The PDK used here is ASAP7 with modified .lib files: the timing, capacitance and power values were changed, while the .lef, .gds and wire RC files are unchanged. All results below are for the modified .lib, and differ from what the original PDK gives.

### src/rtl/seg_scan_pkg.sv
// Segment patterns and width helper shared by the multiplexed 7-segment scanner.
package seg_scan_pkg;

  localparam logic [6:0] SEG_0     = 7'h3F;
  localparam logic [6:0] SEG_1     = 7'h06;
  localparam logic [6:0] SEG_2     = 7'h5B;
  localparam logic [6:0] SEG_3     = 7'h4F;
  localparam logic [6:0] SEG_4     = 7'h66;
  localparam logic [6:0] SEG_5     = 7'h6D;
  localparam logic [6:0] SEG_6     = 7'h7D;
  localparam logic [6:0] SEG_7     = 7'h07;
  localparam logic [6:0] SEG_8     = 7'h7F;
  localparam logic [6:0] SEG_9     = 7'h6F;
  localparam logic [6:0] SEG_DASH  = 7'h40;
  localparam logic [6:0] SEG_BLANK = 7'h00;

  function automatic int clog2(input int value);
    int w;
    w = 0;
    for (int p = 1; p < value; p = p * 2) w = w + 1;
    return w;
  endfunction

endpackage

### src/rtl/seg7_decode.sv
// Combinational BCD to 7-segment decode (a..g in bit 0..6); non-decimal values show a dash.
module seg7_decode
  import seg_scan_pkg::*;
(
  input  logic [3:0] val,
  output logic [6:0] seg
);

  always_comb begin
    seg = SEG_DASH;
    case (val)
      4'd0: seg = SEG_0;
      4'd1: seg = SEG_1;
      4'd2: seg = SEG_2;
      4'd3: seg = SEG_3;
      4'd4: seg = SEG_4;
      4'd5: seg = SEG_5;
      4'd6: seg = SEG_6;
      4'd7: seg = SEG_7;
      4'd8: seg = SEG_8;
      4'd9: seg = SEG_9;
      default: seg = SEG_DASH;
    endcase
  end

endmodule

### src/rtl/seg_scan_driver.sv
// Time-multiplexed 7-segment scanner with guard blanking, leading-zero blanking and blink.
// Outputs are registered: seg/dp_out/pos at cycle t+1 reflect index and slot count of cycle t.
module seg_scan_driver
  import seg_scan_pkg::*;
#(
  parameter int NUM_DIGITS     = 6,
  parameter int SCAN_DIV       = 50000,
  parameter int GUARD          = 2,
  parameter int BLINK_FRAMES   = 64,
  parameter bit POS_ACTIVE_LOW = 1'b1
) (
  input  logic                    clk,
  input  logic                    cr,
  input  logic                    en,
  input  logic [4*NUM_DIGITS-1:0] bcd,
  input  logic [NUM_DIGITS-1:0]   dp,
  input  logic [NUM_DIGITS-1:0]   blink,
  input  logic                    blank_lz,
  output logic [6:0]              seg,
  output logic                    dp_out,
  output logic [7:0]              pos,
  output logic                    frame_tick
);

  localparam int IDX_W = (clog2(NUM_DIGITS) < 1) ? 1 : clog2(NUM_DIGITS);
  localparam int CNT_W = (clog2(SCAN_DIV) < 1) ? 1 : clog2(SCAN_DIV);
  localparam int BLK_W = (clog2(BLINK_FRAMES) < 1) ? 1 : clog2(BLINK_FRAMES);
  localparam logic [7:0] POS_OFF = POS_ACTIVE_LOW ? 8'hFF : 8'h00;

  logic [CNT_W-1:0]        slot_cnt_q, slot_cnt_d;
  logic [IDX_W-1:0]        idx_q, idx_d;
  logic [BLK_W-1:0]        blink_cnt_q, blink_cnt_d;
  logic                    phase_q, phase_d;
  logic [4*NUM_DIGITS-1:0] bcd_sh_q, bcd_sh_d;
  logic [NUM_DIGITS-1:0]   dp_sh_q, dp_sh_d;
  logic [NUM_DIGITS-1:0]   blink_sh_q, blink_sh_d;
  logic                    load_pend_q, load_pend_d;
  logic [6:0]              seg_q, seg_d;
  logic                    dp_out_q, dp_out_d;
  logic [7:0]              pos_q, pos_d;
  logic                    frame_tick_q, frame_tick_d;

  logic                    slot_wrap, frame_wrap, guard;
  logic [4*NUM_DIGITS-1:0] bcd_eff;
  logic [NUM_DIGITS-1:0]   dp_eff, blink_eff, lz_vec;
  logic                    lz_run, dp_cur, blink_cur, lz_cur, dark;
  logic [3:0]              digit;
  logic [6:0]              seg_dec;
  logic [7:0]              onehot;

  assign slot_wrap  = (slot_cnt_q == CNT_W'(SCAN_DIV - 1));
  assign frame_wrap = slot_wrap && (idx_q == IDX_W'(NUM_DIGITS - 1));
  assign guard      = (int'(slot_cnt_q) < GUARD);

  // Right after reset the shadow is not loaded yet, so look through to the live inputs.
  assign bcd_eff   = load_pend_q ? bcd   : bcd_sh_q;
  assign dp_eff    = load_pend_q ? dp    : dp_sh_q;
  assign blink_eff = load_pend_q ? blink : blink_sh_q;

  always_comb begin
    slot_cnt_d   = slot_cnt_q;
    idx_d        = idx_q;
    blink_cnt_d  = blink_cnt_q;
    phase_d      = phase_q;
    bcd_sh_d     = bcd_sh_q;
    dp_sh_d      = dp_sh_q;
    blink_sh_d   = blink_sh_q;
    load_pend_d  = 1'b0;
    frame_tick_d = en && frame_wrap;
    if (en) begin
      slot_cnt_d = slot_wrap ? '0 : slot_cnt_q + CNT_W'(1);
      if (slot_wrap) idx_d = frame_wrap ? '0 : idx_q + IDX_W'(1);
      if (frame_wrap) begin
        bcd_sh_d   = bcd;
        dp_sh_d    = dp;
        blink_sh_d = blink;
        if (blink_cnt_q == BLK_W'(BLINK_FRAMES - 1)) begin
          blink_cnt_d = '0;
          phase_d     = ~phase_q;
        end else begin
          blink_cnt_d = blink_cnt_q + BLK_W'(1);
        end
      end
    end
    if (load_pend_q) begin
      bcd_sh_d   = bcd;
      dp_sh_d    = dp;
      blink_sh_d = blink;
    end
  end

  // A digit is a leading zero when it and every higher digit are 0 without a decimal point.
  always_comb begin
    lz_vec = '0;
    lz_run = 1'b1;
    for (int i = NUM_DIGITS - 1; i >= 0; i--) begin
      lz_run    = lz_run & (bcd_eff[4*i +: 4] == 4'd0) & ~dp_eff[i];
      lz_vec[i] = lz_run & (i != 0);
    end
  end

  always_comb begin
    digit     = 4'd0;
    dp_cur    = 1'b0;
    blink_cur = 1'b0;
    lz_cur    = 1'b0;
    for (int i = 0; i < NUM_DIGITS; i++) begin
      if (idx_q == IDX_W'(i)) begin
        digit     = bcd_eff[4*i +: 4];
        dp_cur    = dp_eff[i];
        blink_cur = blink_eff[i];
        lz_cur    = lz_vec[i];
      end
    end
  end

  seg7_decode u_decode (
    .val (digit),
    .seg (seg_dec)
  );

  always_comb begin
    onehot   = 8'd1 << idx_q;
    dark     = (blank_lz && lz_cur) || (phase_q && blink_cur);
    seg_d    = SEG_BLANK;
    dp_out_d = 1'b0;
    pos_d    = POS_OFF;
    if (en && !guard) begin
      pos_d = POS_ACTIVE_LOW ? ~onehot : onehot;
      if (!dark) begin
        seg_d    = seg_dec;
        dp_out_d = dp_cur;
      end
    end
  end

  always_ff @(posedge clk or negedge cr) begin
    if (!cr) begin
      slot_cnt_q   <= '0;
      idx_q        <= '0;
      blink_cnt_q  <= '0;
      phase_q      <= 1'b0;
      bcd_sh_q     <= '0;
      dp_sh_q      <= '0;
      blink_sh_q   <= '0;
      load_pend_q  <= 1'b1;
      seg_q        <= SEG_BLANK;
      dp_out_q     <= 1'b0;
      pos_q        <= POS_OFF;
      frame_tick_q <= 1'b0;
    end else begin
      slot_cnt_q   <= slot_cnt_d;
      idx_q        <= idx_d;
      blink_cnt_q  <= blink_cnt_d;
      phase_q      <= phase_d;
      bcd_sh_q     <= bcd_sh_d;
      dp_sh_q      <= dp_sh_d;
      blink_sh_q   <= blink_sh_d;
      load_pend_q  <= load_pend_d;
      seg_q        <= seg_d;
      dp_out_q     <= dp_out_d;
      pos_q        <= pos_d;
      frame_tick_q <= frame_tick_d;
    end
  end

  assign seg        = seg_q;
  assign dp_out     = dp_out_q;
  assign pos        = pos_q;
  assign frame_tick = frame_tick_q;

endmodule

### config.mk
export PLATFORM = asap7
export DESIGN_NAME = seg_scan_driver
export DESIGN_NICKNAME = d
export VERILOG_FILES = /design/src/rtl/seg_scan_pkg.sv /design/src/rtl/seg7_decode.sv /design/src/rtl/seg_scan_driver.sv
export SDC_FILE = /design/constraint.sdc
export NUM_CORES = 1
export LEC_CHECK = 0
export ABC_AREA = 0
export BUFFER_PORTS_ARGS = -buffer_cell BUFx2_ASAP7_75t_R
export CORE_MARGIN = 1
export CORE_UTILIZATION = 50
export CORNER = WC
export DETAILED_ROUTE_END_ITERATION = 10
export HOLD_SLACK_MARGIN = 12.0
export PLACE_DENSITY = 0.75
export SLEW_MARGIN = 20
export SYNTH_ARGS = -nofsm -noshare
export SYNTH_HDL_FRONTEND = slang
export SYNTH_HIERARCHICAL = 1
export SYNTH_MINIMUM_KEEP_SIZE = 0
export SYNTH_SLANG_ARGS = --single-unit
export WC_NLDM_LIB_FILES = /design/modified/asap7sc7p5t_AO_RVT_SS_nldm_211120.lib /design/modified/asap7sc7p5t_INVBUF_RVT_SS_nldm_220122.lib /design/modified/asap7sc7p5t_OA_RVT_SS_nldm_211120.lib /design/modified/asap7sc7p5t_SIMPLE_RVT_SS_nldm_211120.lib /design/modified/asap7sc7p5t_SEQ_RVT_SS_nldm_220123.lib
### constraint.sdc
# times in ps, capacitances in fF
create_clock -name clk -period 740 [get_ports clk]
set_input_delay 0 -clock clk [delete_from_list [all_inputs] [get_ports clk]]
set_output_delay 0 -clock clk [all_outputs]
set_load 5 [all_outputs]
### asap7_excerpts/config.mk
# Excerpt of asap7/config.mk
# A value set with ?= is a default, which the design's own settings replace.
export DONT_USE_CELLS          = *x1p*_ASAP7* *xp*_ASAP7*
export DONT_USE_CELLS          += SDF* ICG*
export PLACE_DENSITY ?= 0.60
export MIN_ROUTING_LAYER       ?= M2
export MIN_CLK_ROUTING_LAYER   ?= M4
export MAX_ROUTING_LAYER       ?= M7
### asap7_excerpts/tech.lef
# Excerpt of asap7/lef/asap7_tech_1x_201209.lef
LAYER M1
  TYPE ROUTING ;
  DIRECTION VERTICAL ;
  PITCH 0.036 ;
  WIDTH 0.018 ;
END M1
LAYER M2
  TYPE ROUTING ;
  DIRECTION HORIZONTAL ;
  WIDTH 0.018 ;
  PITCH 0.045 0.036 ;
END M2
LAYER M3
  TYPE ROUTING ;
  DIRECTION VERTICAL ;
  PITCH 0.036 ;
  WIDTH 0.018 ;
END M3
LAYER M4
  TYPE ROUTING ;
  DIRECTION HORIZONTAL ;
  PITCH 0.048 ;
  WIDTH 0.024 ;
END M4
LAYER M5
  TYPE ROUTING ;
  DIRECTION VERTICAL ;
  PITCH 0.048 ;
  WIDTH 0.024 ;
END M5
LAYER M6
  TYPE ROUTING ;
  DIRECTION HORIZONTAL ;
  PITCH 0.064 ;
  WIDTH 0.032 ;
END M6
LAYER M7
  TYPE ROUTING ;
  DIRECTION VERTICAL ;
  PITCH 0.064 ;
  WIDTH 0.032 ;
  TYPE ROUTING ;
  DIRECTION VERTICAL ;
END M7
# Excerpt of asap7/lef/asap7sc7p5t_28_R_1x_220121a.lef
SITE asap7sc7p5t
  CLASS CORE ;
  SIZE 0.054 BY 0.270 ;
END asap7sc7p5t
### asap7_excerpts/setRC.tcl
# Excerpt of asap7/setRC.tcl
# Resistance in kohm and capacitance in fF, per um of wire. Final timing uses extracted values instead.
set_layer_rc -layer M2 -resistance 4.62311E-02 -capacitance 1.84542E-01
set_layer_rc -layer M3 -resistance 3.63251E-02 -capacitance 1.53955E-01
set_layer_rc -layer M4 -resistance 2.03083E-02 -capacitance 1.89434E-01
set_layer_rc -layer M5 -resistance 1.93005E-02 -capacitance 1.71593E-01
set_layer_rc -layer M6 -resistance 1.18619E-02 -capacitance 1.76146E-01
set_layer_rc -layer M7 -resistance 1.25311E-02 -capacitance 1.47030E-01
set_wire_rc -signal -resistance 3.23151E-02 -capacitance 1.73323E-01
set_wire_rc -clock -resistance 5.13971E-02 -capacitance 1.44549E-01
### asap7_excerpts/modified/cells.lib
/* modified .lib (not the original values) */
/* Excerpt of the modified library that the flow read. Cells: for some kinds of gate, the type with
   the most total area after synthesis (run 1). Some cells of the worst setup path after layout (run
   1) are included. Delay tables are given for some arcs of that path, cut to the rows and columns
   near its slews and loads. Where several tables fit an arc's edges, the slowest sets its delay;
   tables that set no delay on this path are left out. Further tables are examples, with their first
   few index points only. All files have the units and conditions of the first. Everything else is
   left out. */
/* /design/modified/asap7sc7p5t_AO_RVT_SS_nldm_211120.lib (modified) */
library (asap7sc7p5t_AO_RVT_SS_nldm_211120) {
  delay_model : table_lookup;
  capacitive_load_unit (1,ff);
  leakage_power_unit : "1pW";
  time_unit : "1ps";
  voltage_unit : "1V";
  nom_voltage : 0.63;
  lu_table_template (delay_template_7x7_x1) {
    variable_1 : input_net_transition;
    variable_2 : total_output_net_capacitance;
  }
  power_lut_template (power_template_7x7_x1) {
    variable_1 : input_transition_time;
    variable_2 : total_output_net_capacitance;
  }
  cell (AO21x1_ASAP7_75t_R) {
    area : 0.08748;
    leakage_power () {
      value : 1420.06;
    }
    pin (Y) {
      direction : output;
      function : "(A1 * A2) + (B)";
      internal_power () {
        related_pin : "B";
        when : "(!A1 * !A2)";
        rise_power (power_template_7x7_x1) {
          index_1 ("5, 10");
          index_2 ("0.72, 1.44, 2.88");
          values ( \
            "0.073485, 0.0758956, 0.0777379", \
            "0.0713564, 0.0738603, 0.0758767" \
          );
        }
      }
    }
    pin (A1) {
      direction : input;
      capacitance : 0.41675;
    }
    pin (A2) {
      direction : input;
      capacitance : 0.427884;
    }
    pin (B) {
      direction : input;
      capacitance : 0.428604;
    }
  }
  cell (AO32x1_ASAP7_75t_R) {
    area : 0.11664;
    pin (Y) {
      direction : output;
      function : "(A1 * A2 * A3) + (B1 * B2)";
      timing () {
        related_pin : "B2";
        timing_sense : positive_unate;
        timing_type : combinational;
        when : "(A1 * A2 * !A3 * B1)";
        cell_fall (delay_template_7x7_x1) {
          index_1 ("10, 20");
          index_2 ("0.72, 1.44");
          values ( \
            "51.5598, 57.5905", \
            "54.6287, 60.7853" \
          );
        }
      }
    }
    pin (A1) {
      direction : input;
      capacitance : 0.378252;
    }
    pin (A2) {
      direction : input;
      capacitance : 0.310112;
    }
    pin (A3) {
      direction : input;
      capacitance : 0.349235;
    }
    pin (B1) {
      direction : input;
      capacitance : 0.336468;
    }
    pin (B2) {
      direction : input;
      capacitance : 0.302206;
    }
  }
}
/* /design/modified/asap7sc7p5t_INVBUF_RVT_SS_nldm_220122.lib (modified) */
library (asap7sc7p5t_INVBUF_RVT_SS_nldm_211120) {
  lu_table_template (delay_template_7x7_x1) {
    variable_1 : input_net_transition;
    variable_2 : total_output_net_capacitance;
  }
  power_lut_template (power_template_7x7_x1) {
    variable_1 : input_transition_time;
    variable_2 : total_output_net_capacitance;
  }
  cell (BUFx2_ASAP7_75t_R) {
    area : 0.0729;
    leakage_power () {
      value : 1659.59;
    }
    pin (Y) {
      direction : output;
      function : "A";
      timing () {
        related_pin : "A";
        timing_sense : positive_unate;
        timing_type : combinational;
        cell_fall (delay_template_7x7_x1) {
          index_1 ("20, 40, 80");
          index_2 ("5.76, 11.52, 23.04, 46.08");
          values ( \
            "34.5855, 45.607, 66.982, 109.467", \
            "39.9109, 50.8181, 72.1432, 114.599", \
            "48.8092, 59.8906, 81.1885, 123.229" \
          );
        }
      }
      internal_power () {
        related_pin : "A";
        rise_power (power_template_7x7_x1) {
          index_1 ("5, 10");
          index_2 ("1.44, 2.88");
          values ( \
            "0.132826, 0.138876", \
            "0.13099, 0.136837" \
          );
        }
      }
    }
    pin (A) {
      direction : input;
      capacitance : 0.51663;
    }
  }
  cell (INVx1_ASAP7_75t_R) {
    area : 0.04374;
    leakage_power () {
      value : 495.011;
    }
    pin (Y) {
      direction : output;
      function : "!A";
      timing () {
        related_pin : "A";
        timing_sense : negative_unate;
        timing_type : combinational;
        cell_fall (delay_template_7x7_x1) {
          index_1 ("40, 80");
          index_2 ("2.88, 5.76");
          values ( \
            "25.2201, 36.2393", \
            "34.782, 48.4618" \
          );
        }
      }
    }
    pin (A) {
      direction : input;
      capacitance : 0.497739;
    }
  }
}
/* /design/modified/asap7sc7p5t_OA_RVT_SS_nldm_211120.lib (modified) */
library (asap7sc7p5t_OA_RVT_SS_nldm_211120) {
  lu_table_template (delay_template_7x7_x1) {
    variable_1 : input_net_transition;
    variable_2 : total_output_net_capacitance;
  }
  cell (OAI21x1_ASAP7_75t_R) {
    area : 0.11664;
    leakage_power () {
      value : 2291.05;
    }
    pin (Y) {
      direction : output;
      function : "(!A1 * !A2) + (!B)";
      timing () {
        related_pin : "B";
        timing_sense : negative_unate;
        timing_type : combinational;
        when : "(!A1 * A2)";
        cell_rise (delay_template_7x7_x1) {
          index_1 ("20, 40");
          index_2 ("0.72, 1.44");
          values ( \
            "9.05763, 11.108", \
            "11.9564, 14.82" \
          );
        }
      }
    }
    pin (A1) {
      direction : input;
      capacitance : 0.760898;
    }
    pin (A2) {
      direction : input;
      capacitance : 0.647032;
    }
    pin (B) {
      direction : input;
      capacitance : 0.863994;
    }
  }
}
/* /design/modified/asap7sc7p5t_SIMPLE_RVT_SS_nldm_211120.lib (modified) */
library (asap7sc7p5t_SIMPLE_RVT_SS_nldm_211120) {
  lu_table_template (delay_template_7x7_x1) {
    variable_1 : input_net_transition;
    variable_2 : total_output_net_capacitance;
  }
  cell (AND3x1_ASAP7_75t_R) {
    area : 0.08748;
    leakage_power () {
      value : 1191.16;
    }
    pin (Y) {
      direction : output;
      function : "(A * B * C)";
    }
    pin (A) {
      direction : input;
      capacitance : 0.444421;
    }
    pin (B) {
      direction : input;
      capacitance : 0.414018;
    }
    pin (C) {
      direction : input;
      capacitance : 0.413378;
    }
  }
  cell (AND4x1_ASAP7_75t_R) {
    area : 0.10206;
    pin (Y) {
      direction : output;
      function : "(A * B * C * D)";
      timing () {
        related_pin : "A";
        timing_sense : positive_unate;
        timing_type : combinational;
        cell_rise (delay_template_7x7_x1) {
          index_1 ("5, 10, 20");
          index_2 ("0.72, 1.44");
          values ( \
            "43.101, 50.2669", \
            "44.2433, 51.3837", \
            "46.8249, 53.9716" \
          );
        }
      }
    }
    pin (A) {
      direction : input;
      capacitance : 0.447979;
    }
    pin (B) {
      direction : input;
      capacitance : 0.413862;
    }
    pin (C) {
      direction : input;
      capacitance : 0.41092;
    }
    pin (D) {
      direction : input;
      capacitance : 0.42645;
    }
  }
  cell (NAND2x1_ASAP7_75t_R) {
    area : 0.08748;
    leakage_power () {
      value : 1030.1;
    }
    pin (Y) {
      direction : output;
      function : "(!A) + (!B)";
      timing () {
        related_pin : "A";
        timing_sense : negative_unate;
        timing_type : combinational;
        cell_rise (delay_template_7x7_x1) {
          index_1 ("5, 10");
          index_2 ("0.72, 1.44, 2.88");
          values ( \
            "9.20868, 12.1286, 17.8455", \
            "10.2202, 13.1652, 18.9058" \
          );
        }
      }
    }
    pin (A) {
      direction : input;
      capacitance : 0.786164;
    }
    pin (B) {
      direction : input;
      capacitance : 0.785777;
    }
  }
  cell (NOR2x1_ASAP7_75t_R) {
    area : 0.08748;
    leakage_power () {
      value : 1623.04;
    }
    pin (Y) {
      direction : output;
      function : "(!A * !B)";
      timing () {
        related_pin : "A";
        timing_sense : negative_unate;
        timing_type : combinational;
        cell_rise (delay_template_7x7_x1) {
          index_1 ("5, 10, 20");
          index_2 ("0.72, 1.44");
          values ( \
            "15.1997, 20.2683", \
            "16.9787, 22.0849", \
            "20.0584, 25.2028" \
          );
        }
      }
    }
    pin (A) {
      direction : input;
      capacitance : 0.968411;
    }
    pin (B) {
      direction : input;
      capacitance : 0.984324;
    }
  }
  cell (OR2x2_ASAP7_75t_R) {
    area : 0.08748;
    pin (Y) {
      direction : output;
      function : "(A) + (B)";
      timing () {
        related_pin : "B";
        timing_sense : positive_unate;
        timing_type : combinational;
        cell_fall (delay_template_7x7_x1) {
          index_1 ("20, 40, 80, 160");
          index_2 ("2.88, 5.76, 11.52");
          values ( \
            "43.1486, 51.5878, 66.373", \
            "49.2245, 57.619, 72.3232", \
            "59.1496, 67.8193, 82.6946", \
            "72.2664, 81.2107, 96.4456" \
          );
        }
      }
    }
    pin (A) {
      direction : input;
      capacitance : 0.425731;
    }
    pin (B) {
      direction : input;
      capacitance : 0.438139;
    }
  }
  cell (OR4x1_ASAP7_75t_R) {
    area : 0.10206;
    leakage_power () {
      value : 816.031;
    }
    pin (Y) {
      direction : output;
      function : "(A) + (B) + (C) + (D)";
    }
    pin (A) {
      direction : input;
      capacitance : 0.498589;
    }
    pin (B) {
      direction : input;
      capacitance : 0.458892;
    }
    pin (C) {
      direction : input;
      capacitance : 0.455268;
    }
    pin (D) {
      direction : input;
      capacitance : 0.472451;
    }
  }
  cell (TIEHIx1_ASAP7_75t_R) {
    area : 0.04374;
    leakage_power () {
      value : 1.00438;
    }
    pin (H) {
      direction : output;
      function : "1";
    }
  }
  cell (XOR2x2_ASAP7_75t_R) {
    area : 0.16038;
    leakage_power () {
      value : 2534.48;
    }
    pin (Y) {
      direction : output;
      function : "(A * !B) + (!A * B)";
      timing () {
        related_pin : "A";
        timing_sense : positive_unate;
        timing_type : combinational;
        when : "!B";
        cell_rise (delay_template_7x7_x1) {
          index_1 ("5, 10, 20");
          index_2 ("1.44, 2.88, 5.76");
          values ( \
            "28.509, 33.7784, 42.8577", \
            "29.7661, 35.0243, 44.0971", \
            "31.9316, 37.1896, 46.2478" \
          );
        }
      }
    }
    pin (A) {
      direction : input;
      capacitance : 0.686277;
    }
    pin (B) {
      direction : input;
      capacitance : 0.729936;
    }
  }
}
/* /design/modified/asap7sc7p5t_SEQ_RVT_SS_nldm_220123.lib (modified) */
library (asap7sc7p5t_SEQ_RVT_SS_nldm_220123) {
  lu_table_template (delay_template_7x7) {
    variable_1 : input_net_transition;
    variable_2 : total_output_net_capacitance;
  }
  power_lut_template (passive_power_template_7x1) {
    variable_1 : input_transition_time;
  }
  cell (DFFASRHQNx1_ASAP7_75t_R) {
    area : 0.37908;
    leakage_power () {
      value : 4484.92;
    }
    pin (QN) {
      direction : output;
      function : "IQN";
      timing () {
        related_pin : "CLK";
        timing_sense : non_unate;
        timing_type : rising_edge;
        cell_rise (delay_template_7x7) {
          index_1 ("20, 40, 80");
          index_2 ("1.44, 2.88");
          values ( \
            "100.711, 115.944", \
            "108.533, 123.762", \
            "120.849, 136.081" \
          );
        }
      }
    }
    pin (CLK) {
      direction : input;
      capacitance : 0.425302;
      internal_power () {
        when : "(!D * !RESETN * !SETN * !QN)";
        rise_power (passive_power_template_7x1) {
          index_1 ("5, 10");
          values ( \
            "0.225004, 0.223338" \
          );
        }
      }
    }
    pin (D) {
      direction : input;
      capacitance : 0.517255;
    }
    pin (RESETN) {
      direction : input;
      capacitance : 0.689944;
    }
    pin (SETN) {
      direction : input;
      capacitance : 1.00588;
    }
    ff (IQN,IQNN) {
      clear : "!SETN";
      clocked_on : "CLK";
      next_state : "!D";
      preset : "!RESETN";
    }
  }
}
(results with the modified .lib)
# [Yosys cells after proc, flatten, opt, wreduce, memory -nomap -nowiden]
# Memories as Yosys holds them, arrays and structs flattened.
# Index checks and enable logic that the tools add are counted.
[word_totals] out_inout_bits=17 inputBits=40 reg_bits=80 wordCells=103 n_memories=1 romBits=112
[memory_table] memory="(no name shown)" depth=16 word_bits=7 read_ports=1 rd_ports_with_merged_regs=0 write_ports=0 line_no="seg7_decode.sv:11" text="case (val)"
[classes] n_shift=1 n_reduce_logical=19 bitwise=16 eq_ne=7 mux=43 order_cmp=1 n_addsub=3
[ops] cell="$mux 24" count=4
[ops] cell="$mux 6" count=9
[ops] cell="$mux 4" count=6
[ops] cell="$logic_not 4->1" count=5
[ops] cell="$mux 1" count=19
[ops] cell="$add 16x1->16 const B" count=1
[ops] cell="$eq 16x16->1 const B" count=1
[ops] cell="$lt 16x2->1 const B" count=1
[ops] cell="$mux 16" count=1
[ops] cell="$mux 7" count=2
[ops] cell="$and 1x1->1" count=9
[ops] cell="$mux 8" count=1
[ops] cell="$not 8->8" count=1
[ops] cell="$shl 1x3->8 const A" count=1
[ops] cell="$add 6x1->6 const B" count=1
[ops] cell="$eq 3x2->1 const B" count=2
[ops] cell="$eq 3x3->1 const B" count=2
[ops] cell="$eq 6x6->1 const B" count=1
[ops] cell="$not 1->1" count=6
[ops] cell="$reduce_and 2->1" count=3
[ops] cell="$logic_and 1x1->1" count=5
[ops] cell="$reduce_bool 2->1" count=2
[ops] cell="$add 3x1->3 const B" count=1
[ops] cell="$eq 3x1->1 const B" count=1
[ops] cell="other kinds (5)" count=5

# [Longest topological paths before layout]
# Gate-level depths: netlist (run 1).
[depth] ltp_word=20 mapped_depth=15 ltp_nobuf=10

# [Cells and area by module]
# Netlist (run 1), hierarchy kept.
[modules_own_cells] mod="seg_scan_driver" n_inst=1 cells_per_inst=511 seq_area_each_um2=30.326 area_per_inst_um2=68.439
[modules_own_cells] mod="seg7_decode" n_inst=1 cells_per_inst=25 seq_area_each_um2=0.000 area_per_inst_um2=2.216

# [Worst setup path before layout (run 1)]
# No wires, ideal clock.
[synth_timing] path_type="register to register" startpoint="register load_pend_q" endpoint="register seg_q[3] (netlist: seg[3])" setup_ps=36.5 t_required_ps=703.5 slack_ps=116.1 synth_period_minus_slack_ps=623.9 n_path_buf=5 stages_incl_launch_ff=15 arrival_ps=587.4 cell_sequence="DFFASRHQNx1 -> BUFx6f -> BUFx2 -> AND2x2 -> AO21x1 -> AO32x1 -> AO221x1 -> AO221x1 -> BUFx2 -> OR2x2 -> OAI21x1 -> AND3x1 -> BUFx3 -> AND4x1 -> BUFx3"
[synth_between] elab_cells_between_ends=45 classes_between="mux: 22; bitwise: 14; reduce/logical: 8; memory: 1"
[synth_lines] item="start, declared" line_no="seg_scan_driver.sv:37" text="logic load_pend_q, load_pend_d;"
[synth_lines] item="start signal, assigned" line_no="seg_scan_driver.sv:159" text="load_pend_q <= load_pend_d;"
[synth_lines] item="$mux 24 (*)" line_no="seg_scan_driver.sv:56" text="assign bcd_eff = load_pend_q ? bcd : bcd_sh_q;"
[synth_lines] item="$mux 4 (5 in a row)" line_no="seg_scan_driver.sv:108" text="if (idx_q == IDX_W'(i)) begin"
[synth_lines] item="$mux 4 (*)" line_no="seg_scan_driver.sv:108"
[synth_lines] item="named net digit[1]" line_no="seg_scan_driver.sv:47" text="logic [3:0] digit;"
[synth_lines] item="$mem_v2 16x7 (*)"
[synth_lines] item="named net seg_dec[3]" line_no="seg_scan_driver.sv:48" text="logic [6:0] seg_dec;"
[synth_lines] item="$mux 7 (*)" line_no="seg_scan_driver.sv:130" text="if (!dark) begin"
[synth_lines] item="$mux 7 (*)" line_no="seg_scan_driver.sv:128" text="if (en && !guard) begin"
[synth_lines] item="named net seg_d[3]" line_no="seg_scan_driver.sv:38" text="logic [6:0] seg_q, seg_d;"
[synth_lines] item="end signal, assigned" line_no="seg_scan_driver.sv:160" text="seg_q <= seg_d;"
[synth_lines] item="end, declared" line_no="seg_scan_driver.sv:38"
# The timed path passes the listed nets; every way through them passes the cells marked *.
# A chain may end at the register's enable or synchronous reset.

# [Worst setup path after layout (run 1)]
[layout_timing] startpoint="register load_pend_q" endpoint="register seg_q[3] (netlist: seg[3])"
[layout_between] elab_cells_between_ends=45 classes_between="mux: 22; bitwise: 14; reduce/logical: 8; memory: 1"
[layout_lines] item="$mux 24 (*)" line_no="seg_scan_driver.sv:56"
[layout_lines] item="$mux 4 (5 in a row)" line_no="seg_scan_driver.sv:108"
[layout_lines] item="$mux 4 (*)" line_no="seg_scan_driver.sv:108"
[layout_lines] item="$mem_v2 16x7 (*)"
[layout_lines] item="named net seg_dec[3]" line_no="seg_scan_driver.sv:48"
[layout_lines] item="$mux 7 (*)" line_no="seg_scan_driver.sv:130"
[layout_lines] item="$mux 7 (*)" line_no="seg_scan_driver.sv:128"
# Marks and branches as above.

# [The excerpt's cells in the synthesized netlist (run 1)]
[synth_cell_usage] cell="DFFASRHQNx1" count=80 total_area_um2=30.326
[synth_cell_usage] cell="AO21x1" count=67 total_area_um2=5.861
[synth_cell_usage] cell="BUFx2" count=72 total_area_um2=5.249
[synth_cell_usage] cell="AND3x1" count=45 total_area_um2=3.937
[synth_cell_usage] cell="INVx1" count=65 total_area_um2=2.843
[synth_cell_usage] cell="NAND2x1" count=28 total_area_um2=2.449
[synth_cell_usage] cell="XOR2x2" count=13 total_area_um2=2.085
[synth_cell_usage] cell="OR4x1" count=13 total_area_um2=1.327
[synth_cell_usage] cell="NOR2x1" count=15 total_area_um2=1.312
[synth_cell_usage] cell="AND4x1" count=11 total_area_um2=1.123
[synth_cell_usage] cell="OAI21x1" count=7 total_area_um2=0.816
[synth_cell_usage] cell="AO32x1" count=5 total_area_um2=0.583
[synth_cell_usage] cell="OR2x2" count=2 total_area_um2=0.175
[synth_cell_usage] cell="TIEHIx1" count=1 total_area_um2=0.044
[synth_cell_usage] cell="types not in the excerpt (20)" count=112 total_area_um2=12.524
[synth_cell_usage] cell="all cells" count=536 total_area_um2=70.655

# [Slew, load and delay along the final worst setup path (run 1)]
# Extracted parasitics: loads include the wires, and delays are computed at the effective capacitance, not at the whole load.
[layout_launch] path_type="register to register" launch_clk_at_ps=71.6
[layout_path_arcs] cell="DFFASRHQNx1" pins="CLK -> QN" edge_in_out="rise -> rise" wire_delay_in_ps=0.0 input_slew_ps=32.1 output_load_fF=1.91 arc_delay_ps=110.3 t_out_ps=182.0
[layout_path_arcs] cell="INVx1" pins="A -> Y" edge_in_out="rise -> fall" wire_delay_in_ps=0.1 input_slew_ps=55.1 output_load_fF=2.96 arc_delay_ps=29.1 t_out_ps=211.2
[layout_path_arcs] cell="BUFx2" pins="A -> Y" edge_in_out="fall -> fall" wire_delay_in_ps=0.1 input_slew_ps=33.1 output_load_fF=19.91 arc_delay_ps=60.6 t_out_ps=271.9
[layout_path_arcs] cell="AO21x1" pins="A1 -> Y" edge_in_out="fall -> fall" wire_delay_in_ps=2.9 input_slew_ps=89.6 output_load_fF=0.35 arc_delay_ps=55.4 t_out_ps=330.2
[layout_path_arcs] cell="AO32x1" pins="B2 -> Y" edge_in_out="fall -> fall" wire_delay_in_ps=0.0 input_slew_ps=16.2 output_load_fF=0.55 arc_delay_ps=52.0 t_out_ps=382.2
[layout_path_arcs] cell="AO221x1" pins="C -> Y" edge_in_out="fall -> fall" wire_delay_in_ps=0.1 input_slew_ps=19.8 output_load_fF=0.41 arc_delay_ps=52.8 t_out_ps=435.0
[layout_path_arcs] cell="AO221x1" pins="C -> Y" edge_in_out="fall -> fall" wire_delay_in_ps=0.0 input_slew_ps=19.2 output_load_fF=5.17 arc_delay_ps=86.5 t_out_ps=521.5
[layout_path_arcs] cell="OR2x2" pins="B -> Y" edge_in_out="fall -> fall" wire_delay_in_ps=0.5 input_slew_ps=75.5 output_load_fF=2.88 arc_delay_ps=57.8 t_out_ps=579.8
[layout_path_arcs] cell="OAI21x1" pins="B -> Y" edge_in_out="fall -> rise" wire_delay_in_ps=0.6 input_slew_ps=26.3 output_load_fF=0.96 arc_delay_ps=10.7 t_out_ps=591.1
[layout_path_arcs] cell="AND3x1" pins="C -> Y" edge_in_out="rise -> rise" wire_delay_in_ps=0.1 input_slew_ps=25.8 output_load_fF=0.52 arc_delay_ps=40.6 t_out_ps=631.8
[layout_path_arcs] cell="AND4x1" pins="A -> Y" edge_in_out="rise -> rise" wire_delay_in_ps=0.0 input_slew_ps=18.8 output_load_fF=0.57 arc_delay_ps=45.0 t_out_ps=676.8
[layout_path_end] arrival_ps=676.9 t_required_ps=779.0 slack_ps=102.1

(results with the modified .lib)
==> reports/metrics.cfg, run 1 <==
[run_status]
outcome=finished, final reports clean

[cts]
cts.sinks=80
cts_resized=0
cts_buffers=9
clk_path_buf_depth=2
root_buffer=BUFx4
hold_buffers=140
clk_pin_slew_worst_paths_ps=32
cts_setup_buffers=0
clk_latency_ps=72
cts-htree-levels=3
cts_tree=built

[worst_setup_path]
rr_startpoint=load_pend_q
crit_slowest_cell=DFFASRHQNx1
cp-end-kind=flip-flop
critPathMaxStageDelay_ps=110
critPathBufInv=2
crit_path_start_kind=flip-flop
critPathArrivalTime_ps=677
required_ps=779
crit_chain=INVx1 > BUFx2 > AO21x1 > AO32x1 > AO221x1 > AO221x1 > OR2x2 > OAI21x1 > AND3x1 > AND4x1
crit_top_cell=AO221x1
startpoint=load_pend_q
worstSetupPathType=flip-flop to flip-flop
crit_path_max_fanout=32
path_delay_family=compound AO/OA/AOI/OAI gates

[synthesis]
synthXorXnorAreaFrac=0.04313
syn_area_sq_um=70.66
yosys.area_share.simple=0.2276
yosys_warnings=33
postSynthCellCount=536
syn_avg_cell_area_sq_um=0.1318
async_flop_share=1.000
ys_types=34
ys_seq_elements=80
ys_seq_area_frac=0.4292
synth_adder_area_share=0
synth_flop_cell=DFFASRHQNx1
synth_comb_area_leader=simple AND/OR/NAND/NOR gates
synth_compound_area_frac=0.1723

[power_and_ir_drop]
totalPowerFinal_mw=0.2606
ir_worst_vdd_v=0.001410
p_per_area_nw_per_um2=2931
power.leakage_nw=753.0

[timing]
drv_slew=0
setup_viol=0
period_needed_ps=637.9
max_slew_margin=0.3016
rsz0062_at_grt=no
finalHoldViolations=0
hold_slack_ps=15.13
period_share=0.8620
tns_ps=0
fmax_ghz=1.568
worst_pin_slew_ps=223.5
finClkSkew_ps=5.473

[finish]
final_area_sq_um=88.89
seqCellArea_sq_um=30.33
fillerInstances=646
drive_above_1_share=0.4005
multi_input_area_sq_um=31.30
layout_commonest_cell=BUFx2
insertedDiodeCount=0
area_growth_pct=25.81
layout_common_cells=BUFx2 (209), DFFASRHQNx1 (80), TIEHIx1 (80), AO21x1 (67), INVx1 (65)
nNetsFinal=799

[global_route]
grt-ovfl-total=0
grt_pass1_vias=5227
grt_max_degree=46
track_usage=0.09651
grt_first_pass_wirelength_mm=2.428

[placed_design]
dp_hpwl_um=965.1
post_dp_cell_area_sq_um=75.09
io_buffers=56
gp_congestion=0.5941

[floorplan]
die_w_um=13.89
dieArea_sq_um=192.8
die_h_um=13.89
start_util=0.5146
ios=57
fp-row-count=43
fp.coreArea_sq_um=137.3

[hold_path]
hp-start=bcd[12]
worst_hold_path_type=input pin to flip-flop

[detailed_routing]
drtIter0Drc=150
postRouteWirelength_mm=1.481
vias=5496
dr.pass1.iters=4
vias_per_cell=6.466
wl_per_cell_um=1.742
antenna_left=0
drc_errors=0

[run]
drv_cap=0

-- cell families (layout without fill, tap and decap cells) --
family	Yosys count	after routing
flops	80	80
other cells	2	81
buf+inv	146	295
compound gates	113	113
simple gates	176	176
xor+xnor	19	19
-- metrics by stage --
stage               instances  worst slack, ps    util
floorplan                 615            116.1       -
global placement          682            118.6  0.5469
detailed placement        682            111.8  0.5469
CTS                       838            108.9  0.6400
global route              850            84.87  0.6474
finish                    850            102.1  0.6474
-- area by class of cell --
type                       count  area share
clock buffer                  11     0.01558
inverter                      65     0.03198
multi-input combinational    308      0.3521
clock inverter                 5     0.01345
timing repair buffer         214      0.1776
tie                           81     0.03986
sequential                    80      0.3412
tap                           86     0.02821
-- flip-flops by register name, indices dropped and copies added, names as in the netlist --
register / cells
idx_q: 3
pos: 8
seg: 7
dp_out: 1
frame_tick: 1
slot_cnt_q: 16
blink_sh_q: 6
phase_q: 1
dp_sh_q: 6
blink_cnt_q: 6
load_pend_q: 1
bcd_sh_q: 24
-- report_power, final --
| group | switching (mW) | total [mW] | internal (mW) |
|---|---|---|---|
| combinational | 0.0318 | 0.0781 | 0.0458 |
| clock | 0.0381 | 0.0700 | 0.0319 |
| sequential | 0.0101 | 0.112 | 0.102 |
| total | 0.0800 | 0.261 | 0.180 |
-- routing by layer --
metal / share of wire / GRT usage / up-vias / routed length (um)
M4: 0.11 / 0.02811 / 45 / 159
M3: 0.51 / 0.1971 / 355 / 754
M1: - / - / 2120 / -
M5: 0.029 / 0.02911 / 0 / 43
M6: 0 / 0 / 0 / 0
M7: 0 / 0 / - / 0
M2: 0.35 / 0.2184 / 2976 / 523
-- worst paths after layout --
kind                                   to  slack [ps]  cells past startpoint
max                                seg[3]         102                     10
min                          bcd_sh_q[12]          15                      5
max in group asynchronous     load_pend_q         600                      5
min in group asynchronous   slot_cnt_q[4]          23                      5
max reg2reg                        seg[3]         102                     10
min reg2reg                blink_cnt_q[4]         108                      1
-- worst register-to-register path, stage delays in order (launching register included) --
cell	delay (ps)
DFFASRHQNx1	110
INVx1	29
BUFx2	61
AO21x1	58
AO32x1	52
AO221x1	53
AO221x1	86
OR2x2	58
OAI21x1	11
AND3x1	41
AND4x1	45
-- synthesized netlist by cell type, drive strengths merged (2+ instances only) --
library cell | count | area share
AND2 | 38 | 0.047
AND3 | 45 | 0.056
AND4 | 11 | 0.016
AND5 | 4 | 0.0066
AO21 | 67 | 0.083
AO22 | 3 | 0.0056
AO221 | 7 | 0.014
AO31 | 3 | 0.0099
AO32 | 5 | 0.0083
AOI21 | 4 | 0.0066
AOI22 | 2 | 0.0041
BUF | 81 | 0.086
DFFASRHQN | 80 | 0.43
INV | 65 | 0.040
NAND2 | 28 | 0.035
NOR2 | 15 | 0.019
OA21 | 6 | 0.0087
OA211 | 4 | 0.0066
OA31 | 2 | 0.0062
OAI21 | 7 | 0.012
OR2 | 2 | 0.0025
OR3 | 14 | 0.017
OR4 | 13 | 0.019
OR5 | 5 | 0.0083
XNOR2 | 6 | 0.014
XOR2 | 13 | 0.030
(Power assumes the default switching activity.)
==> inputs of run 2 (changes only) <==
- CAP_MARGIN: unset -> 20
- HOLD_SLACK_MARGIN: 12.0 -> 15.0
- clock period: 740 -> 680 ps (I/O delays scaled with it)
(results with the modified .lib)
==> run 2 against run 1 <==
Compared with the run above:
- sequential power increased by 9%
- flip-flop and latch count unchanged
- fmax increased by 2.7%
- final area decreased by 0.56%
- count of clock-buffer cells in the layout unchanged
- global-route usage decreased by 0.25 points
- critical endpoint unchanged
==> reports/metrics.cfg, run 2 (synthesis results as in run 1) <==
[placed_design]
io_buffers=56
dp_hpwl_um=955
dp.cells=684
gp_congestion=0.5682

[timing]
period_share=0.9130
max_slew_margin=0.3164
finClkSkew_ps=5.687
worst_pin_slew_ps=218.7
setup_viol=0
drv_slew=0
hold_slack_ps=16.51
rsz0062_at_grt=no
finalHoldViolations=0
tns_ps=0
fmax_ghz=1.611
period_needed_ps=620.8

[finish]
fin_util=0.6438
final_cells=853
drive_above_1_share=0.4016
layout_common_cells=BUFx2 (212), DFFASRHQNx1 (80), TIEHIx1 (80), AO21x1 (67), INVx1 (66)
area_growth_pct=25.11
fillerInstances=688
regMostFlops=bcd_sh_q
largest_reg_flops=24
nNetsFinal=802
insertedDiodeCount=0
layout_commonest_cell=BUFx2

[worst_setup_path]
path_delay_family=compound AO/OA/AOI/OAI gates
worstSetupPathType=flip-flop to flip-flop
crit_top_cell=AO221x1
required_ps=716
crit_chain=BUFx6f > AND2x2 > AO21x1 > AO32x1 > AO221x1 > AO221x1 > INVx1 > OR3x1 > AND3x1 > AND4x1
critPathArrivalTime_ps=656
critPathBufInv=2
rr_startpoint=load_pend_q
cp-end-kind=flip-flop
crit_path_start_kind=flip-flop
crit_path_max_fanout=65
crit_slowest_cell=DFFASRHQNx1
critPathMaxStageDelay_ps=114
startpoint=load_pend_q

[floorplan]
ios=57
fp-row-count=43
dieArea_sq_um=192.8
die_w_um=13.89
start_util=0.5146
fp.coreArea_sq_um=137.3
die_h_um=13.89

[detailed_routing]
vias=5545
vias_per_cell=6.501
antenna_left=0
dr.pass1.iters=4
postRouteWirelength_mm=1.488
drc_errors=0
m2_length_um=508
drtIter0Drc=192
wl_m4_um=164
route.m3.wl_um=766
wl_per_cell_um=1.744

[power_and_ir_drop]
p_per_area_nw_per_um2=3118
power.leakage_nw=754.4
pwr-share-seq=0.444
clkPwrFrac=0.247
combPwrFrac=0.310
internal_power_mw=0.1920
p_sw_frac=0.3006
ir_worst_vdd_v=0.001423
p_sw_mw=0.08287

[cts]
root_buffer=BUFx4
cts-htree-levels=3
cts_tree=built
hold_buffers=141
cts.sinks=80
cts_buffers=9
clk_path_buf_depth=2
clk_pin_slew_worst_paths_ps=28
cts_setup_buffers=0
clk_latency_ps=71

[hold_path]
worst_hold_path_type=input pin to flip-flop
hp-start=bcd[14]

[global_route]
grt-ovfl-total=0
track_usage=0.09400
grt_first_pass_wirelength_mm=2.350
grt_pass1_vias=5149
grt_max_degree=66

[run]
drv_cap=0

[run_status]
outcome=finished, final reports clean

==> run 2: cell type report <==
class / count / area (sq um) / share of cell area
multi-input combinational: 308 / 31.30 / 0.3541
sequential: 80 / 30.33 / 0.3431
timing repair buffer: 217 / 16.15 / 0.1827
tie: 81 / 3.543 / 0.04008
inverter: 65 / 2.843 / 0.03216
tap: 86 / 2.508 / 0.02837
clock buffer: 11 / 1.298 / 0.01468
clock inverter: 5 / 0.4228 / 0.004783
==> run 2: power groups by stage <==
stage	Combinational (mW)	Clock (mW)	Sequential, mW
global placement	0.0690	0	0.124
detailed placement	0.0699	0	0.124
CTS	0.0832	0.0688	0.122
floorplan	0.0672	0	0.122
finish	0.0853	0.0680	0.122
global route	0.0891	0.0723	0.123
==> run 2: stage by stage <==
| stage | instance area (sq um) | setup WS (ps) | power, mW |
|---|---|---|---|
| after global placement | 75.28 | 85.61 | 0.1929 |
| after floorplan | 74.11 | 56.12 | 0.1895 |
| after CTS | 87.38 | 71.37 | 0.2743 |
| final | 88.40 | 59.17 | 0.2756 |
| after global routing | 88.40 | 39.30 | 0.2848 |
| after detailed placement | 75.28 | 74.10 | 0.1943 |
==> run 2: layer usage <==
metal / part of all wire / GRT usage
M6: 0 / 0
M4: 0.11 / 0.02359
M2: 0.34 / 0.2075
M3: 0.51 / 0.1962
M7: 0 / 0
M5: 0.033 / 0.03275
==> run 2: worst paths after layout <==
path	to	slack, ps	depth (start not counted)
max	seg[3]	59	10
min	bcd_sh_q[14]	17	5
max reg2reg	seg[3]	59	10
min reg2reg	blink_cnt_q[2]	110	1
max in group asynchronous	slot_cnt_q[6]	510	9
min in group asynchronous	load_pend_q	27	8
==> run 2: tightest hold or removal path: cells and delay by family <==
family,cells,cell delay (ps)
AOI/OAI and AO/OA,1,34
buffers and inverters,4,81
==> inputs of run 3 (changes only) <==
- PLACE_DENSITY: 0.75 -> 0.71
(results with the modified .lib)
==> run 3 against run 2 <==
Compared with the run above:
- final area up 2.3%
- critical path depth unchanged
- sequential share of layout area down 0.76 points
- clock power up 12%
- highest routed layer unchanged
==> reports/metrics.cfg, run 3 (synthesis results as in run 1) <==
[worst_setup_path]
cp-end-kind=flip-flop
worstSetupPathType=flip-flop to flip-flop
crit_path_start_kind=flip-flop
critPathArrivalTime_ps=664
crit_path_max_fanout=50
required_ps=718

[detailed_routing]
wl_per_cell_um=1.715
vias=5502
dr.pass1.iters=4
antenna_left=0
drtIter0Drc=171
drc_errors=0
vias_per_cell=6.390
m2_length_um=525
postRouteWirelength_mm=1.477
wl_m4_um=157
route.m3.wl_um=744

[finish]
layout_commonest_cell=BUFx2
layout_common_cells=BUFx2 (218), DFFASRHQNx1 (80), TIEHIx1 (80), AO21x1 (67), INVx1 (65)
final_area_sq_um=90.40
area_growth_pct=27.94
insertedDiodeCount=0
regMostFlops=bcd_sh_q
nNetsFinal=810
largest_reg_flops=24
drive_above_1_share=0.4090

[timing]
fmax_ghz=1.597
setup_viol=0
worst_pin_slew_ps=198.2
finClkSkew_ps=5.187
finalHoldViolations=0
max_slew_margin=0.3805
drv_slew=0
tns_ps=0
period_needed_ps=626.3
rsz0062_at_grt=no
period_share=0.9211

[global_route]
grt_pass1_vias=5100
track_usage=0.09363
grt_max_degree=51
grt-ovfl-total=0
grt_first_pass_wirelength_mm=2.359

[floorplan]
fp.coreArea_sq_um=137.3
start_util=0.5146
dieArea_sq_um=192.8
die_h_um=13.89
die_w_um=13.89
fp-row-count=43
ios=57

[hold_path]
worst_hold_path_type=input pin to flip-flop

[cts]
cts.sinks=80
root_buffer=BUFx4
clk_latency_ps=72
clk_pin_slew_worst_paths_ps=32
clk_path_buf_depth=2
cts_tree=built
cts_setup_buffers=0
cts_buffers=9
cts-htree-levels=3

[run_status]
outcome=finished, final reports clean

[placed_design]
gp_congestion=0.5878
io_buffers=56
dp_hpwl_um=948.3
post_dp_cell_area_sq_um=75.52

[power_and_ir_drop]
ir_worst_vdd_v=0.001706
p_per_area_nw_per_um2=3146
power.leakage_nw=768.7

[run]
drv_cap=0

## run 3: final timing paths
check	start	slack [ps]	to	depth (start not counted)
max	load_pend_q	54	seg[3]	10
min	en	23	pos[1]	7
max reg2reg	load_pend_q	54	seg[3]	10
min reg2reg	blink_cnt_q[2]	109	blink_cnt_q[2]	1
max in group asynchronous	cr	486	pos[6]	9
min in group asynchronous	cr	25	bcd_sh_q[17]	8
## run 3: power breakdown
part / leakage (nW) / internal, mW / total (mW) / switching, mW
combinational: 525 / 0.0509 / 0.0863 / 0.0348
sequential: 217 / 0.111 / 0.122 / 0.0106
clock: 27.0 / 0.0321 / 0.0762 / 0.0440
## run 3: critical path, stage by stage, from the launching register on
cell	delay (ps)
DFFASRHQNx1	129
BUFx6f	46
AND2x2	46
AO21x1	36
AO32x1	50
AO221x1	54
AO221x1	77
INVx1	29
OR3x1	33
AND3x1	40
AND4x1	45
## run 3: metrics by stage
step	utilization	worst slack, ps	cells	total power, mW	hold slack, ps
finish	0.6584	53.66	861	0.2844	23.03
global route	0.6584	32.71	861	0.2939	23.42
CTS	0.6463	58.91	843	0.2820	9.919
detailed placement	0.5501	62.81	686	0.1945	14.12
global placement	0.5501	71.94	686	0.1933	12.97
floorplan	-	56.12	615	0.1895	-48.41
## run 3: layout make-up
class,instances,area [sq um]
fillers,710,46.90
multi-input cells,308,31.30
flip-flops and latches,80,30.33
repair buffers,225,16.94
tie cells,81,3.543
inverters,65,2.843
well taps,86,2.508
clock inverters,6,1.750
clock buffers,10,1.181
## run 3: timing repair
action / 4_1_cts / 5_1_grt
setup endpoints to repair: 0 / 0
resized for setup: 0 / 0
hold buffers: 141 / 16
hold endpoints to repair: 87 / 38
## run 3: routing by layer
metal  GRT usage  part of all wire
M7             0                 0
M4       0.02339              0.11
M6             0                 0
M3        0.1872              0.50
M2        0.2141              0.36
M5       0.03532             0.033
